## src/rtl/cpu_init_seq_pkg.sv

```systemverilog
// Shared types and defaults for the post-reset init sequencer.
// Build option: CPU_INIT_SCRUB_EN adds the cache/TLB scrub walk.
package cpu_init_seq_pkg;

    localparam int DEF_NTHREAD   = 64;
    localparam int DEF_NLINE     = 256;
    localparam int DEF_START_DLY = 4;
    localparam int DLY_W         = 4;

    // Width of an index for n entries; never narrower than one bit.
    function automatic int log2x(input int n);
        return (n <= 2) ? 1 : $clog2(n);
    endfunction

    localparam int TID_W = log2x(DEF_NTHREAD);

    typedef logic [TID_W-1:0] thread_id_t;
    typedef logic [2:0]       init_state_t;

    localparam init_state_t ST_IDLE   = 3'd0;
    localparam init_state_t ST_WAIT   = 3'd1;
    localparam init_state_t ST_THREAD = 3'd2;
    localparam init_state_t ST_SCRUB  = 3'd3;
    localparam init_state_t ST_DONE   = 3'd4;

endpackage

```

## src/rtl/cpu_init_seq_walk_cnt.sv

```systemverilog
// Clearable, enabled up-counter with an all-ones terminal flag.
// Used for the thread-ID walk and the scrub line walk.
module init_walk_cnt #(
    parameter int W = 6
) (
    input  logic         clk,
    input  logic         rstn,
    input  logic         clr,
    input  logic         en,
    output logic [W-1:0] cnt,
    output logic         last
);

    // Clear wins over enable; caller gates enable at terminal count.
    always_ff @(posedge clk or negedge rstn) begin
        if (!rstn) begin
            cnt <= '0;
        end else if (clr) begin
            cnt <= '0;
        end else if (en) begin
            cnt <= cnt + 1'b1;
        end
    end

    assign last = &cnt;

endmodule

```

## src/rtl/cpu_init_seq.sv

```systemverilog
// Post-reset sequencer: walks all thread IDs with one init beat each.
// Build option: CPU_INIT_SCRUB_EN appends an NLINE-beat scrub walk.
module cpu_init_seq
    import cpu_init_seq_pkg::*;
#(
    parameter int NTHREAD   = DEF_NTHREAD,
    parameter int NLINE     = DEF_NLINE,
    parameter int START_DLY = DEF_START_DLY
) (
    input  logic                      clk,
    input  logic                      rstn,
    input  logic                      cpu_rst,
    input  logic                      init_ready,
    output logic                      init_valid,
    output logic [log2x(NTHREAD)-1:0] init_tid,
    output logic [log2x(NLINE)-1:0]   init_line,
    output logic                      init_scrub,
    output logic [NTHREAD-1:0]        thread_en,
    output logic                      busy,
    output logic                      done
);

    localparam int TW = log2x(NTHREAD);
    localparam int LW = log2x(NLINE);

    init_state_t      state;
    init_state_t      state_nxt;
    logic [DLY_W-1:0] dly_cnt;
    logic             dly_last;

    logic             st_idle;
    logic             st_wait;
    logic             st_thread;
    logic             st_scrub;
    logic             st_done;

    logic [TW-1:0]    tid;
    logic             tid_last;
    logic             acc_t;

    assign st_idle   = (state == ST_IDLE);
    assign st_wait   = (state == ST_WAIT);
    assign st_thread = (state == ST_THREAD);
    assign st_done   = (state == ST_DONE);

    assign dly_last  = (dly_cnt == DLY_W'(START_DLY - 1));
    assign acc_t     = st_thread & init_ready;

    init_walk_cnt #(.W(TW)) u_tid_cnt (
        .clk  (clk),
        .rstn (rstn),
        .clr  (cpu_rst | ~st_thread),
        .en   (acc_t & ~tid_last),
        .cnt  (tid),
        .last (tid_last)
    );

`ifdef CPU_INIT_SCRUB_EN
    logic [LW-1:0] line;
    logic          line_last;
    logic          acc_s;

    assign st_scrub = (state == ST_SCRUB);
    assign acc_s    = st_scrub & init_ready;

    init_walk_cnt #(.W(LW)) u_line_cnt (
        .clk  (clk),
        .rstn (rstn),
        .clr  (cpu_rst | ~st_scrub),
        .en   (acc_s & ~line_last),
        .cnt  (line),
        .last (line_last)
    );

    assign init_line  = st_scrub ? line : '0;
    assign init_scrub = st_scrub;
`else
    assign st_scrub   = 1'b0;
    assign init_line  = '0;
    assign init_scrub = 1'b0;
`endif

    // Sequencer state; cpu_rst pulls back to IDLE from anywhere.
    always_comb begin
        state_nxt = state;
        if (cpu_rst) begin
            state_nxt = ST_IDLE;
        end else begin
            unique case (1'b1)
                st_idle: state_nxt = ST_WAIT;
                st_wait: begin
                    if (dly_last) state_nxt = ST_THREAD;
                end
                st_thread: begin
                    if (acc_t && tid_last) begin
`ifdef CPU_INIT_SCRUB_EN
                        state_nxt = ST_SCRUB;
`else
                        state_nxt = ST_DONE;
`endif
                    end
                end
`ifdef CPU_INIT_SCRUB_EN
                st_scrub: begin
                    if (acc_s && line_last) state_nxt = ST_DONE;
                end
`endif
                st_done: state_nxt = ST_DONE;
                default: state_nxt = ST_IDLE;
            endcase
        end
    end

    // State register.
    always_ff @(posedge clk or negedge rstn) begin
        if (!rstn) begin
            state <= ST_IDLE;
        end else begin
            state <= state_nxt;
        end
    end

    // Start delay counter; only runs while waiting.
    always_ff @(posedge clk or negedge rstn) begin
        if (!rstn) begin
            dly_cnt <= '0;
        end else if (cpu_rst || !st_wait) begin
            dly_cnt <= '0;
        end else begin
            dly_cnt <= dly_cnt + 1'b1;
        end
    end

    // Release each thread once its init beat is taken.
    always_ff @(posedge clk or negedge rstn) begin
        if (!rstn) begin
            thread_en <= '0;
        end else if (cpu_rst) begin
            thread_en <= '0;
        end else if (acc_t) begin
            thread_en[tid] <= 1'b1;
        end
    end

    assign init_valid = st_thread | st_scrub;
    assign init_tid   = st_thread ? tid : '0;
    assign busy       = st_wait | st_thread | st_scrub;
    assign done       = st_done;

endmodule
```

## config.mk

```make
export PLATFORM = ihp-sg13g2
export DESIGN_NAME = cpu_init_seq
export DESIGN_NICKNAME = d
export VERILOG_FILES = /design/src/rtl/cpu_init_seq_pkg.sv /design/src/rtl/cpu_init_seq_walk_cnt.sv /design/src/rtl/cpu_init_seq.sv
export SDC_FILE = /design/constraint.sdc
export NUM_CORES = 1
export LEC_CHECK = 0
export CAP_MARGIN = 20
export CORE_MARGIN = 24
export CORE_UTILIZATION = 55
export DETAILED_ROUTE_END_ITERATION = 16
export DONT_BUFFER_PORTS = 1
export GPL_TIMING_DRIVEN = 0
export HOLD_SLACK_MARGIN = 0.03
export MAX_ROUTING_LAYER = Metal4
export PLACE_DENSITY = 0.77
export SYNTH_ARGS = -nofsm -noshare
export SYNTH_HDL_FRONTEND = slang
export SYNTH_SLANG_ARGS = --single-unit
```

## constraint.sdc

```tcl
create_clock -name clk -period 1 [get_ports clk]
set_input_delay 0.1 -clock clk [delete_from_list [all_inputs] [get_ports clk]]
set_output_delay 0.1 -clock clk [all_outputs]
set_load 0.01 [all_outputs]
```

## ihp-sg13g2_excerpts/config.mk

```make
# Excerpt of ihp-sg13g2/config.mk
# A value set with ?= is a default, which the design's own settings replace.
export DONT_USE_CELLS += \
sg13g2_lgcp_1 \
sg13g2_sighold \
sg13g2_slgcp_1 \
sg13g2_dfrbp_2
export IO_PLACER_V ?= Metal2
export IO_PLACER_H ?= Metal3
export MIN_ROUTING_LAYER    ?= Metal2
export MAX_ROUTING_LAYER    ?= Metal5
```

## ihp-sg13g2_excerpts/tech.lef

```lef
# Excerpt of ihp-sg13g2/lef/sg13g2_tech.lef
LAYER Metal1
  TYPE ROUTING ;
  DIRECTION HORIZONTAL ;
  PITCH 0.42 ;
  WIDTH 0.16 ;
END Metal1
LAYER Metal2
  TYPE ROUTING ;
  DIRECTION VERTICAL ;
  PITCH 0.48 ;
  WIDTH 0.20 ;
END Metal2
LAYER Metal3
  TYPE ROUTING ;
  DIRECTION HORIZONTAL ;
  PITCH 0.42 ;
  WIDTH 0.20 ;
END Metal3
LAYER Metal4
  TYPE ROUTING ;
  DIRECTION VERTICAL ;
  PITCH 0.48 ;
  WIDTH 0.20 ;
END Metal4
LAYER Metal5
  TYPE ROUTING ;
  DIRECTION HORIZONTAL ;
  PITCH 0.42 ;
  WIDTH 0.20 ;
END Metal5
# Excerpt of ihp-sg13g2/lef/sg13g2_stdcell.lef
SITE CoreSite
  CLASS CORE ;
  SIZE 0.48 BY 3.78 ;
END CoreSite
```

## ihp-sg13g2_excerpts/setRC.tcl

```tcl
# Excerpt of ihp-sg13g2/setRC.tcl
# kohm/um and pF/um, for estimates until the routed wires are extracted.
set_layer_rc -layer Metal2 -resistance 2.53519E-03 -capacitance 1.69121E-04
set_layer_rc -layer Metal3 -resistance 1.54329E-03 -capacitance 1.82832E-04
set_layer_rc -layer Metal4 -resistance 6.31424E-04 -capacitance 1.66454E-04
set_layer_rc -layer Metal5 -resistance 6.84051E-04 -capacitance 8.57431E-05
set_wire_rc -signal -resistance 2.07259E-03 -capacitance 1.73072E-04
set_wire_rc -clock -resistance 2.48603E-03 -capacitance 1.44812E-04
```

## ihp-sg13g2_excerpts/cells.lib

```liberty
/* Excerpt of the cell library that the flow read, with its values unchanged. It holds, for a
   selection of cell families, the type with the most total area after synthesis of run 1. Some
   cells of the worst setup path after synthesis of run 1 are included. Delay tables are given for
   some arcs of that path, cut to the rows and columns near its slews and loads. Other cells,
   attributes and tables are omitted. */
/* ihp-sg13g2/lib/sg13g2_stdcell_typ_1p20V_25C.lib */
library (sg13g2_stdcell_typ_1p20V_25C) {
  delay_model : table_lookup;
  capacitive_load_unit (1,pf);
  leakage_power_unit : "1pW";
  time_unit : "1ns";
  voltage_unit : "1V";
  nom_temperature : 25;
  nom_voltage : 1.2;
  operating_conditions (sg13g2_stdcell_typ_1p20V_25C) {
    process : 1;
    temperature : 25;
    voltage : 1.2;
  }
  lu_table_template (TIMING_DELAY_7x7ds1) {
    variable_1 : input_net_transition;
    variable_2 : total_output_net_capacitance;
  }
  cell (sg13g2_and2_1) {
    area : 9.072;
    cell_leakage_power : 137.61;
    pin (X) {
      direction : "output";
      function : "(A*B)";
    }
    pin (A) {
      direction : "input";
      capacitance : 0.00254256;
      rise_capacitance : 0.00254437;
      fall_capacitance : 0.00254074;
    }
    pin (B) {
      direction : "input";
      capacitance : 0.00253612;
      rise_capacitance : 0.0025895;
      fall_capacitance : 0.00248274;
    }
  }
  cell (sg13g2_buf_1) {
    area : 7.2576;
    cell_leakage_power : 110.317;
    pin (X) {
      direction : "output";
      function : "A";
    }
    pin (A) {
      direction : "input";
      capacitance : 0.00226339;
      rise_capacitance : 0.00229273;
      fall_capacitance : 0.00223405;
    }
  }
  cell (sg13g2_buf_8) {
    area : 23.5872;
    pin (X) {
      direction : "output";
      function : "A";
      timing () {
        related_pin : "A";
        timing_sense : positive_unate;
        timing_type : combinational;
        cell_rise (TIMING_DELAY_7x7ds1) {
          index_1 ("0.0186, 0.0966, 0.174");
          index_2 ("0.001, 0.1872");
          values ( \
            "0.0558704, 0.128711", \
            "0.0936785, 0.167695", \
            "0.118276, 0.194256" \
          );
        }
      }
    }
    pin (A) {
      direction : "input";
      capacitance : 0.00856578;
      rise_capacitance : 0.00870885;
      fall_capacitance : 0.00842272;
    }
  }
  cell (sg13g2_dfrbpq_1) {
    area : 48.9888;
    cell_leakage_power : 510.516;
    pin (Q) {
      direction : "output";
      function : "IQ";
      timing () {
        related_pin : "CLK";
        timing_sense : non_unate;
        timing_type : rising_edge;
        cell_rise (TIMING_DELAY_7x7ds1) {
          index_1 ("0.0186, 0.0966");
          index_2 ("0.001, 0.0234");
          values ( \
            "0.156312, 0.221556", \
            "0.193883, 0.259702" \
          );
        }
      }
    }
    pin (CLK) {
      direction : "input";
      capacitance : 0.00276968;
      rise_capacitance : 0.00296935;
      fall_capacitance : 0.00253673;
    }
    pin (D) {
      direction : "input";
      capacitance : 0.00141962;
      rise_capacitance : 0.00140953;
      fall_capacitance : 0.00142972;
    }
    pin (RESET_B) {
      direction : "input";
      capacitance : 0.00508666;
      rise_capacitance : 0.00509659;
      fall_capacitance : 0.00507838;
    }
    ff (IQ,IQN) {
      clear : "RESET_B'";
      clocked_on : "CLK";
      next_state : "D";
    }
  }
  cell (sg13g2_nand2_1) {
    area : 7.2576;
    cell_leakage_power : 81.2456;
    pin (Y) {
      direction : "output";
      function : "!(A*B)";
    }
    pin (A) {
      direction : "input";
      capacitance : 0.00288593;
      rise_capacitance : 0.00292764;
      fall_capacitance : 0.00284422;
    }
    pin (B) {
      direction : "input";
      capacitance : 0.00297812;
      rise_capacitance : 0.00309603;
      fall_capacitance : 0.0028602;
    }
  }
  cell (sg13g2_nand4_1) {
    area : 10.8864;
    pin (Y) {
      direction : "output";
      function : "!(A*B*C*D)";
      timing () {
        related_pin : "B";
        timing_sense : negative_unate;
        timing_type : combinational;
        cell_fall (TIMING_DELAY_7x7ds1) {
          index_1 ("0.0186, 0.0966");
          index_2 ("0.001, 0.0234");
          values ( \
            "0.0712232, 0.249198", \
            "0.0971045, 0.281225" \
          );
        }
      }
    }
    pin (A) {
      direction : "input";
      capacitance : 0.00287103;
      rise_capacitance : 0.00290247;
      fall_capacitance : 0.00283958;
    }
    pin (B) {
      direction : "input";
      capacitance : 0.00301034;
      rise_capacitance : 0.00310698;
      fall_capacitance : 0.00291369;
    }
    pin (C) {
      direction : "input";
      capacitance : 0.00302907;
      rise_capacitance : 0.00313842;
      fall_capacitance : 0.00291972;
    }
    pin (D) {
      direction : "input";
      capacitance : 0.00299934;
      rise_capacitance : 0.00312127;
      fall_capacitance : 0.00287742;
    }
  }
  cell (sg13g2_nor2b_2) {
    area : 12.7008;
    pin (Y) {
      direction : "output";
      function : "!(A+!B_N)";
      timing () {
        related_pin : "B_N";
        timing_sense : positive_unate;
        timing_type : combinational;
        cell_rise (TIMING_DELAY_7x7ds1) {
          index_1 ("0.0186, 0.0966");
          index_2 ("0.001, 0.0468, 0.078");
          values ( \
            "0.0785573, 0.213982, 0.30378", \
            "0.116584, 0.252127, 0.34221" \
          );
        }
      }
    }
    pin (A) {
      direction : "input";
      capacitance : 0.00567165;
      rise_capacitance : 0.00582798;
      fall_capacitance : 0.00551533;
    }
    pin (B_N) {
      direction : "input";
      capacitance : 0.00268047;
      rise_capacitance : 0.00272502;
      fall_capacitance : 0.00263592;
    }
  }
  cell (sg13g2_o21ai_1) {
    area : 9.072;
    cell_leakage_power : 126.64;
    pin (Y) {
      direction : "output";
      function : "!((A1+A2)*B1)";
      timing () {
        related_pin : "A2";
        timing_sense : negative_unate;
        timing_type : combinational;
        cell_rise (TIMING_DELAY_7x7ds1) {
          index_1 ("0.174, 0.3294");
          index_2 ("0.001, 0.0234");
          values ( \
            "0.108542, 0.286795", \
            "0.138326, 0.351492" \
          );
        }
      }
    }
    pin (A1) {
      direction : "input";
      capacitance : 0.00337155;
      rise_capacitance : 0.00346418;
      fall_capacitance : 0.00327892;
    }
    pin (A2) {
      direction : "input";
      capacitance : 0.0033406;
      rise_capacitance : 0.00352754;
      fall_capacitance : 0.00315366;
    }
    pin (B1) {
      direction : "input";
      capacitance : 0.00320963;
      rise_capacitance : 0.00329962;
      fall_capacitance : 0.00311964;
    }
  }
}
```

# --- Use of the excerpt's cells after synthesis of run 1 ---
synth_cell_usage:
  columns: ["cell", "count", "total_area_um2"]
  rows:
  - ["dfrbpq_1", 77, 3772.1]
  - ["o21ai_1", 64, 580.6]
  - ["nand2_1", 73, 529.8]
  - ["buf_1", 21, 152.4]
  - ["and2_1", 13, 117.9]
  - ["nand4_1", 9, 98.0]
  - ["buf_8", 2, 47.2]
  - ["nor2b_2", 3, 38.1]
  - ["other types (17)", 68, 618.7]
  - ["all cells", 330, 5954.9]

# --- Cell delays on the worst setup path before layout of run 1 ---
# No wires, ideal clock.
synth_path_start:
  kind: "reg2reg"
  launch_clk_at_ns: 0.0000
synth_path_arcs:
  columns: ["cell", "arc", "edges", "input_transition_ns", "load_cap_pF", "cell_delay_ns"]
  rows:
  - ["dfrbpq_1", "CLK to Q", "rise to rise", 0.0000, 0.0138, 0.1847]
  - ["nor2b_2", "B_N to Y", "rise to rise", 0.0664, 0.0268, 0.1783]
  - ["buf_8", "A to X", "rise to rise", 0.1300, 0.0297, 0.1158]
  - ["nand4_1", "B to Y", "rise to fall", 0.0332, 0.0196, 0.2244]
  - ["o21ai_1", "A2 to Y", "fall to rise", 0.2456, 0.0014, 0.1258]
synth_path_end:
  t_arrival_ns: 0.8290
  required_ns: 0.8623
  setup_slack_ns: 0.0333

==> flow_metrics.py, run 1 <==
metrics = {
    "sta": {
        "setup_violations": 27,
        "finalHoldViolations": 77,
        "skew_ns": 0.00281,
        "drv_fanout": 1,
        "slew_headroom_pct": 91.7,
        "timing.hold.ws_ns": -0.129,
        "fin_crit_ns": 1.10,
        "post-route-period-util_pct": 110,
        "fmax_ghz": 0.907,
        "finalMaxSlewViolations": 0,
        "worst_pin_slew_ns": 0.207,
        "setup_ws_ns": -0.103,
        "rsz0062_at_grt": "yes",
    },
    "global_route": {
        "antenna_found_initial": 0,
        "grt_pass1_wl_um": 19500,
        "grt_remaining_overflow": 0,
        "grt_start_max_net_pins": 78,
        "grt.total_usage_pct": 10.6,
        "grt_pass1_vias": 2623,
    },
    "cells_and_area": {
        "final_nets": 400,
        "num-fill-cells": 456,
        "final_cells": 397,
        "multi_input_area_mm2": 0.00194,
        "areaGrowthSynthToFinish_pct": 18.3,
        "ff_latch_area_mm2": 0.00378,
        "layout-drive-gt1-share_pct": 17.9,
        "final_cell_area_mm2": 0.00705,
        "final_util_pct": 69.1,
        "insertedDiodeCount": 0,
    },
    "floorplanning": {
        "dieHeight_um": 152,
        "die_x_um": 152,
        "die_area_mm2": 0.0231,
        "ios": 86,
        "num_rows": 26,
        "initial_utilization_pct": 58.4,
        "core_area_mm2": 0.0102,
        "taps": 0,
    },
    "worst_setup_path": {
        "endpoint_kind": "output pin",
        "arrival_ns": 1.00,
        "rr_worst_depth": 6,
        "cp_max_fo": 6,
        "cp.required_ns": 0.90,
        "start_kind": "flop",
        "crit_type": "reg2out",
    },
    "cts": {
        "clock_sinks": 77,
        "htree_levels": 4,
        "clk_latency_ns": 0.34,
        "numCtsBuffers": 17,
        "cts_tree": "built",
        "clockRootBuffer": "buf_4",
        "cts_hold_buf": 1,
        "clockBufferDepth": 2,
        "clk_pin_slew_worst_paths_ns": 0.03,
    },
    "detailed_routing": {
        "firstDrtPassIters": 4,
        "via_count": 2588,
        "viasPerCell": 6.52,
        "drc": 0,
        "drt_wl_total_um": 13200,
        "post_drt_wl_per_cell_um": 33.3,
        "ant_nets": 0,
        "drtIter0Drc": 185,
    },
    "placement": {
        "dp.cells": 351,
        "place.port_buffers": 0,
        "hpwl_um": 8970,
        "place_area_mm2": 0.00611,
        "gp_congestion": 0.671,
    },
    "logic_synthesis": {
        "synth_top_area_share_pct": 63.3,
        "yosysSeqAreaShare_pct": 63.3,
        "synth_cell_types": 25,
        "syn_area_mm2": 0.00595,
        "synth_most_common_cell": "dfrbpq_1",
        "synthCells": 330,
        "yosys_warnings": 1,
        "yosys.area.top_type": "dfrbpq_1",
        "avgSynthCellArea_um2": 18.0,
        "ys_ff_latch": 77,
        "ys.flop_type": "dfrbpq_1",
        "synth_commonest_cells": "dfrbpq_1 (77), nand2_1 (73), o21ai_1 (64)",
        "synthTopCellsByArea": "dfrbpq_1 (63%), o21ai_1 (9.8%), nand2_1 (8.9%)",
    },
    "pwr": {
        "vdd_ir_drop_max_mv": 6.85,
        "leakage_nw": 247,
        "power_density_mw_per_mm2": 890,
    },
    "run_status": {
        "outcome": "finished, violations left",
        "violations": "negative hold slack, max-fanout violations, negative setup slack",
    },
    "hold_path": {
        "worstHoldPathType": "in2async",
    },
    "run": {
        "cap_viol_max_count": 0,
    },
}
[kinds of logic after synthesis]
logic type                synth area share [%]
AOI/OAI and AO/OA                         10.8
xor gates and xnor gates                 0.975
buffers and inverters                     4.78
DFF                                       63.3
other                                    0.122
and+or+nand+nor                           20.0
[stage by stage]
step | setup WS [ns] | power, W | hold WS, ns | TNS, ns
floorplan | 0.0333 | 0.00428 | 0.153 | 0
global placement | -0.357 | 0.00429 | 0.156 | -9.75
detailed placement | -0.590 | 0.00430 | 0.158 | -17.38
CTS | -0.0851 | 0.00627 | -0.0981 | -0.450
global route | -0.155 | 0.00641 | -0.119 | -4.44
finish | -0.103 | 0.00627 | -0.129 | -0.827
[layout by cell type (no fill, tap or decap), drive strengths merged]
cell	Yosys	routed
buf	28	83
dfrbpq	77	77
nand2	73	73
o21ai	64	64
nand3	13	13
and2	13	13
nor2	12	12
inv	7	10
nand4	9	9
tielo	1	9
a21oi	7	7
nor2b	7	7
nor3	6	6
xnor2	3	3
nand3b	2	2
and3	2	2
nand2b	2	2
nor4	2	2
xor2	1	1
and4	1	1
dlygate4sd3	0	1
[cell type report]
cell class | count | area share [%]
buffer | 27 | 4.22
clock buffer | 17 | 5.56
sequential | 77 | 53.6
timing repair buffer | 40 | 7.21
clock inverter | 3 | 0.232
multi-input combinational | 217 | 27.6
inverter | 7 | 0.644
tie | 9 | 0.927
[critical path: stages, from the launching register on]
cell and delay [ns]:
dfrbpq_2 0.19, nor2b_2 0.14, and2_2 0.15, buf_8 0.08, and2_2 0.11
[layer usage]
metal / routed length (µm) / GRT usage (%) / up-vias
Metal5: 0 / - / -
Metal1: - / - / 1284
Metal4: 549 / 0.329 / 0
Metal3: 5870 / 12.2 / 77
Metal2: 6820 / 18.6 / 1227
[power breakdown]
part           internal (W)  switching [W]   total, W
Sequential          0.00417     0.00000637    0.00418
Clock               0.00121       0.000780    0.00199
Combinational     0.0000335      0.0000631  0.0000967
Total               0.00542       0.000849    0.00627
[path summary, 6_finish.rpt]
| path | endpoint | slack, ns | start |
|---|---|---|---|
| worst max-delay path | init_tid[2] | -0.10 | state[1]$_DFFE_PN0P_ |
| min in group clk | thread_en[11]$_DFFE_PN0P_ | 0.04 | cpu_rst |
| worst min register to register | dly_cnt[0]$_DFF_PN0_ | 0.30 | dly_cnt[0]$_DFF_PN0_ |
| worst max register to register | thread_en[45]$_DFFE_PN0P_ | -0.05 | state[1]$_DFFE_PN0P_ |
| worst min-delay path | dly_cnt[1]$_DFF_PN0_ | -0.13 | rstn |
| max in group asynchronous | thread_en[49]$_DFFE_PN0P_ | 1.09 | rstn |
[flip-flops by register name, summed over array words and instances (netlist names)]
signal         cells
dly_cnt            4
u_tid_cnt.cnt      6
thread_en         64
state              3
[what timing repair did]
action | CTS | global route
resized for setup | 36 | 22
pin swaps | 8 | 34
setup buffers | 19 | 9
endpoints found under the setup margin | 73 | 80
hold endpoints to repair | 116 | 77
Power figures use the tool's default switching activity.
==> inputs of run 2 (changes only) <==
CORE_UTILIZATION = 30   (was 55)
PLACE_DENSITY = not set   (was 0.77)
==> flow_metrics.py, run 2 (same netlist as run 1, synthesis figures left out) <==
metrics = {
    "run_status": {
        "outcome": "finished, violations left",
        "violations": "negative hold slack, max-fanout violations, negative setup slack",
    },
    "worst_setup_path": {
        "path_cells": "nor2b_2, and2_2, buf_8, and2_2",
        "start_kind": "flop",
        "worstSetupEndpoint": "init_tid[4]",
        "path_buf_inv": 1,
        "crit_family": "simple AND/OR/NAND/NOR gates",
        "arrival_ns": 0.96,
        "r2r_slack_ns": -0.04,
        "cp.required_ns": 0.90,
        "cp_slowest_stage_delay_ns": 0.18,
        "cp_max_fo": 6,
        "crit_start": "state[1]$_DFFE_PN0P_",
        "rr_worst_depth": 5,
        "crit_slowest_cell": "dfrbpq_2",
        "path_depth": 4,
        "endpoint_kind": "output pin",
        "crit_path_frequent_cell": "and2_2",
        "crit_type": "reg2out",
        "timing.rr.start": "state[1]$_DFFE_PN0P_",
        "reg2reg_to": "thread_en[22]$_DFFE_PN0P_",
    },
    "cells_and_area": {
        "areaGrowthSynthToFinish_pct": 24.0,
        "top_register": "thread_en",
        "layout-drive-gt1-share_pct": 17.7,
        "largest_register_ffs": 64,
        "mostFrequentLayoutCells": "dfrbpq_1 (71), nand2_1 (68), o21ai_1 (64)",
        "final_common_cell": "dfrbpq_1",
        "insertedDiodeCount": 0,
        "reg_top3": "thread_en x64, u_tid_cnt.cnt x6, dly_cnt x4",
        "final_nets": 398,
    },
    "global_route": {
        "antenna_found_initial": 0,
        "grt_start_max_net_pins": 78,
        "grt.total_usage_pct": 7.46,
        "grt_remaining_overflow": 0,
        "grt_pass1_vias": 2653,
        "grt_pass1_wl_um": 20700,
    },
    "detailed_routing": {
        "firstDrtPassIters": 4,
        "metal2_length_um": 7290,
        "metal3_length_um": 6620,
        "route.metal4.wl_um": 483,
        "drtIter0Drc": 148,
        "drc": 0,
        "ant_nets": 0,
        "drt_wl_total_um": 14400,
        "viasPerCell": 6.53,
        "via_count": 2579,
        "post_drt_wl_per_cell_um": 36.4,
    },
    "sta": {
        "finalMaxSlewViolations": 0,
        "worst_pin_slew_ns": 0.198,
        "setup_violations": 13,
        "post-route-period-util_pct": 106,
        "rsz0062_at_grt": "yes",
        "finalHoldViolations": 77,
        "fin_crit_ns": 1.06,
        "skew_ns": 0.00342,
        "fmax_ghz": 0.946,
        "slew_headroom_pct": 92.1,
        "drv_fanout": 1,
        "timing.hold.ws_ns": -0.0780,
        "setup_ws_ns": -0.0571,
    },
    "run": {
        "cap_viol_max_count": 0,
    },
    "floorplanning": {
        "initial_utilization_pct": 31.1,
        "ios": 86,
        "taps": 0,
        "die_area_mm2": 0.0357,
        "die_x_um": 189,
        "core_area_mm2": 0.0191,
        "dieHeight_um": 189,
        "num_rows": 36,
    },
    "pwr": {
        "power_density_mw_per_mm2": 1040,
        "vdd_ir_drop_max_mv": 18.2,
        "leakage_nw": 784,
        "finalPower_w": 0.00769,
    },
    "cts": {
        "htree_levels": 4,
        "clockBufferDepth": 2,
        "numCtsBuffers": 17,
        "clockRootBuffer": "buf_8",
        "cts_hold_buf": 1,
        "clk_latency_ns": 0.29,
        "clk_pin_slew_worst_paths_ns": 0.03,
        "cts_tree": "built",
        "clock_sinks": 77,
    },
    "placement": {
        "gp_congestion": 0.667,
        "place.port_buffers": 0,
        "post-place-ws_ns": -0.704,
        "hpwl_um": 9880,
    },
    "hold_path": {
        "worstHoldPathType": "in2async",
    },
}
## run 2: cell count changes in the layout (fill, tap and decap cells not counted)
| cell | change |
|---|---|
| and2_2 | -1 |
| buf_16 | +17 |
| buf_2 | +1 |
| nor2b_2 | -1 |
| buf_1 | -1 |
| buf_4 | -2 |
| nor2b_1 | +1 |
| dfrbpq_2 | +2 |
| buf_8 | -17 |
| and2_1 | +1 |
| dfrbpq_1 | -2 |
## run 2: cell type report
class	instances	area, µm²
flip-flops and latches	77	3780
inverters	7	45.4
tie cells	9	65.3
clock buffers	17	749
clock inverters	3	16.3
repair buffers	39	492
multi-input cells	217	1940
plain buffers	26	299
fillers	1175	11800
## run 2: repair_timing
action                     CTS  global route
hold endpoints to repair    91            77
gates resized for setup     38            17
setup endpoints to repair   74            77
setup buffers               19             6
pin swaps                   15            32
## run 2: stage by stage
step / cell area (µm²) / std cells / hold WS (ns) / util (%) / setup TNS, ns
floorplan: 6010 / 338 / 0.153 / - / 0
global placement: 6010 / 338 / 0.158 / 31.4 / -13.51
detailed placement: 6110 / 351 / 0.159 / 31.9 / -22.92
CTS: 7250 / 390 / -0.0418 / 37.9 / -0.258
global route: 7390 / 395 / -0.0497 / 38.6 / -3.00
finish: 7390 / 395 / -0.0780 / 38.6 / -0.470
## run 2: layer usage
| metal | global-route usage [%] | part of all wire (%) |
|---|---|---|
| Metal2 | 12.8 | 51 |
| Metal4 | 0.285 | 3.4 |
| Metal5 | - | 0 |
| Metal3 | 8.91 | 46 |
## run 2: worst min path at each step
stage / endpoint / slack (ns) / depth (start not counted)
after global placement: state[2]$_DFFE_PN0P_ / 0.16 / 1
final: thread_en[16]$_DFFE_PN0P_ / -0.08 / 0
after global routing: thread_en[23]$_DFFE_PN0P_ / -0.05 / 0
after CTS: dly_cnt[0]$_DFF_PN0_ / -0.04 / 0
after detailed placement: thread_en[63]$_DFFE_PN0P_ / 0.16 / 1
after floorplan: state[2]$_DFFE_PN0P_ / 0.15 / 1
## run 2: report_power, final
group / total, W / switching (W) / internal (W)
clock: 0.00341 / 0.00101 / 0.00240
combinational: 0.0000946 / 0.0000622 / 0.0000324
sequential: 0.00418 / 0.00000609 / 0.00418
total: 0.00769 / 0.00108 / 0.00661
==> inputs of run 3 (changes only) <==
==> constraint.sdc (replaced) <==
create_clock -name clk -period 1 [get_ports clk]
set_input_delay 0.25 -clock clk [delete_from_list [all_inputs] [get_ports clk]]
set_output_delay 0.25 -clock clk [all_outputs]
set_load 0.01 [all_outputs]
==> flow_metrics.py, run 3 (same netlist as run 1, synthesis figures left out) <==
metrics = {
    "run_status": {
        "outcome": "finished, violations left",
        "violations": "max-fanout violations, negative setup slack",
    },
    "worst_setup_path": {
        "worstSetupEndpoint": "init_tid[0]",
        "rr_worst_depth": 8,
        "crit_type": "reg2out",
        "timing.rr.start": "state[1]$_DFFE_PN0P_",
        "endpoint_kind": "output pin",
        "reg2reg_to": "thread_en[18]$_DFFE_PN0P_",
        "arrival_ns": 0.92,
        "r2r_slack_ns": -0.11,
        "cp_max_fo": 2,
        "cp.required_ns": 0.75,
        "crit_start": "state[1]$_DFFE_PN0P_",
        "start_kind": "flop",
    },
    "cells_and_area": {
        "areaGrowthSynthToFinish_pct": 26.0,
        "multi_input_area_mm2": 0.00200,
        "reg_top3": "thread_en x64, u_tid_cnt.cnt x6, dly_cnt x4",
        "final_util_pct": 39.2,
        "final_common_cell": "dfrbpq_1",
        "layout-drive-gt1-share_pct": 21.4,
        "ff_latch_area_mm2": 0.00378,
        "top_register": "thread_en",
        "mostFrequentLayoutCells": "dfrbpq_1 (73), nand2_1 (68), o21ai_1 (64)",
        "largest_register_ffs": 64,
        "insertedDiodeCount": 0,
        "final_nets": 405,
        "final_cells": 402,
        "final_cell_area_mm2": 0.00750,
        "num-fill-cells": 1164,
    },
    "cts": {
        "clockBufferDepth": 2,
        "clock_sinks": 77,
        "htree_levels": 4,
        "clockRootBuffer": "buf_8",
        "clk_latency_ns": 0.29,
        "cts_tree": "built",
        "clk_pin_slew_worst_paths_ns": 0.03,
        "numCtsBuffers": 17,
    },
    "pwr": {
        "power_density_mw_per_mm2": 1020,
        "leakage_nw": 779,
        "vdd_ir_drop_max_mv": 18.2,
        "finalPower_w": 0.00769,
    },
    "hold_path": {
        "worstHoldPathType": "in2async",
    },
    "floorplanning": {
        "num_rows": 36,
        "dieHeight_um": 189,
        "die_x_um": 189,
        "core_area_mm2": 0.0191,
        "die_area_mm2": 0.0357,
        "taps": 0,
        "ios": 86,
        "initial_utilization_pct": 31.1,
    },
    "sta": {
        "fin_crit_ns": 1.17,
        "slew_headroom_pct": 92.2,
        "finalMaxSlewViolations": 0,
        "setup_ws_ns": -0.174,
        "post-route-period-util_pct": 117,
        "drv_fanout": 1,
        "finalHoldViolations": 0,
        "worst_pin_slew_ns": 0.197,
        "skew_ns": 0.00369,
        "setup_violations": 50,
        "rsz0062_at_grt": "yes",
        "fmax_ghz": 0.852,
        "fin_setup_tns_ns": -2.72,
    },
    "detailed_routing": {
        "drtIter0Drc": 172,
        "viasPerCell": 6.43,
        "post_drt_wl_per_cell_um": 35.6,
        "via_count": 2585,
        "drc": 0,
        "ant_nets": 0,
        "drt_wl_total_um": 14300,
        "firstDrtPassIters": 4,
    },
    "placement": {
        "gp_congestion": 0.667,
        "dp.cells": 351,
        "place_area_mm2": 0.00611,
        "hpwl_um": 9880,
        "place.port_buffers": 0,
    },
    "global_route": {
        "antenna_found_initial": 0,
        "grt.total_usage_pct": 7.46,
        "grt_pass1_wl_um": 20600,
        "grt_pass1_vias": 2628,
        "grt_remaining_overflow": 0,
        "grt_start_max_net_pins": 78,
    },
    "run": {
        "cap_viol_max_count": 0,
    },
}
run 3: how the worst min path moves through the flow:
stage	end	slack, ns	cells after the start
2_1_floorplan	dly_cnt[0]$_DFF_PN0_	0.27	1
3_3_place_gp	dly_cnt[0]$_DFF_PN0_	0.28	1
3_5_place_dp	dly_cnt[0]$_DFF_PN0_	0.29	1
4_1_cts	state[0]$_DFFE_PN0P_	0.1	2
5_1_grt	state[0]$_DFFE_PN0P_	0.09	2
6_report	thread_en[21]$_DFFE_PN0P_	0.07	0
run 3: area by class of cell:
| cell class | instances | share of cell area, % |
|---|---|---|
| multi-input combinational | 217 | 26.6 |
| clock inverter | 3 | 0.218 |
| timing repair buffer | 45 | 6.82 |
| clock buffer | 17 | 9.99 |
| tie | 9 | 0.871 |
| inverter | 7 | 0.581 |
| buffer | 27 | 4.50 |
| sequential | 77 | 50.4 |
run 3: worst max-delay path, cell delays in order, from the launching register on:
cell and delay, ns:
dfrbpq_2 0.18, nor2b_2 0.10, buf_2 0.09, buf_8 0.08, buf_16 0.06, and2_2 0.11
run 3: report_power, final:
group,switching [W],internal (W)
logic,0.0000636,0.0000347
registers,0.00000393,0.00418
clock network,0.00101,0.00240
run 3: what timing repair did:
item                                   in CTS  in global routing
pin swaps                                  22                 59
gates resized for setup                    48                 23
hold buffers                                1                  0
setup buffers                              20                 12
setup endpoints to repair                  76                 81
endpoints found under the hold margin       2                  0
cloned                                      0                  0
run 3: stage by stage:
step | hold slack (ns) | setup slack [ns]
6_report | 0.0716 | -0.174
5_1_grt | 0.0892 | -0.223
3_5_place_dp | 0.293 | -0.704
2_1_floorplan | 0.266 | 0.0201
4_1_cts | 0.0971 | -0.203
3_3_place_gp | 0.279 | -0.470
run 3: metal layers:
layer | vias to the layer above | wire length (µm) | global-route usage, %
Metal4 | 0 | 589 | 0.136
Metal1 | 1301 | - | -
Metal3 | 68 | 6490 | 8.75
Metal2 | 1216 | 7220 | 13.1
Metal5 | - | 0 | -
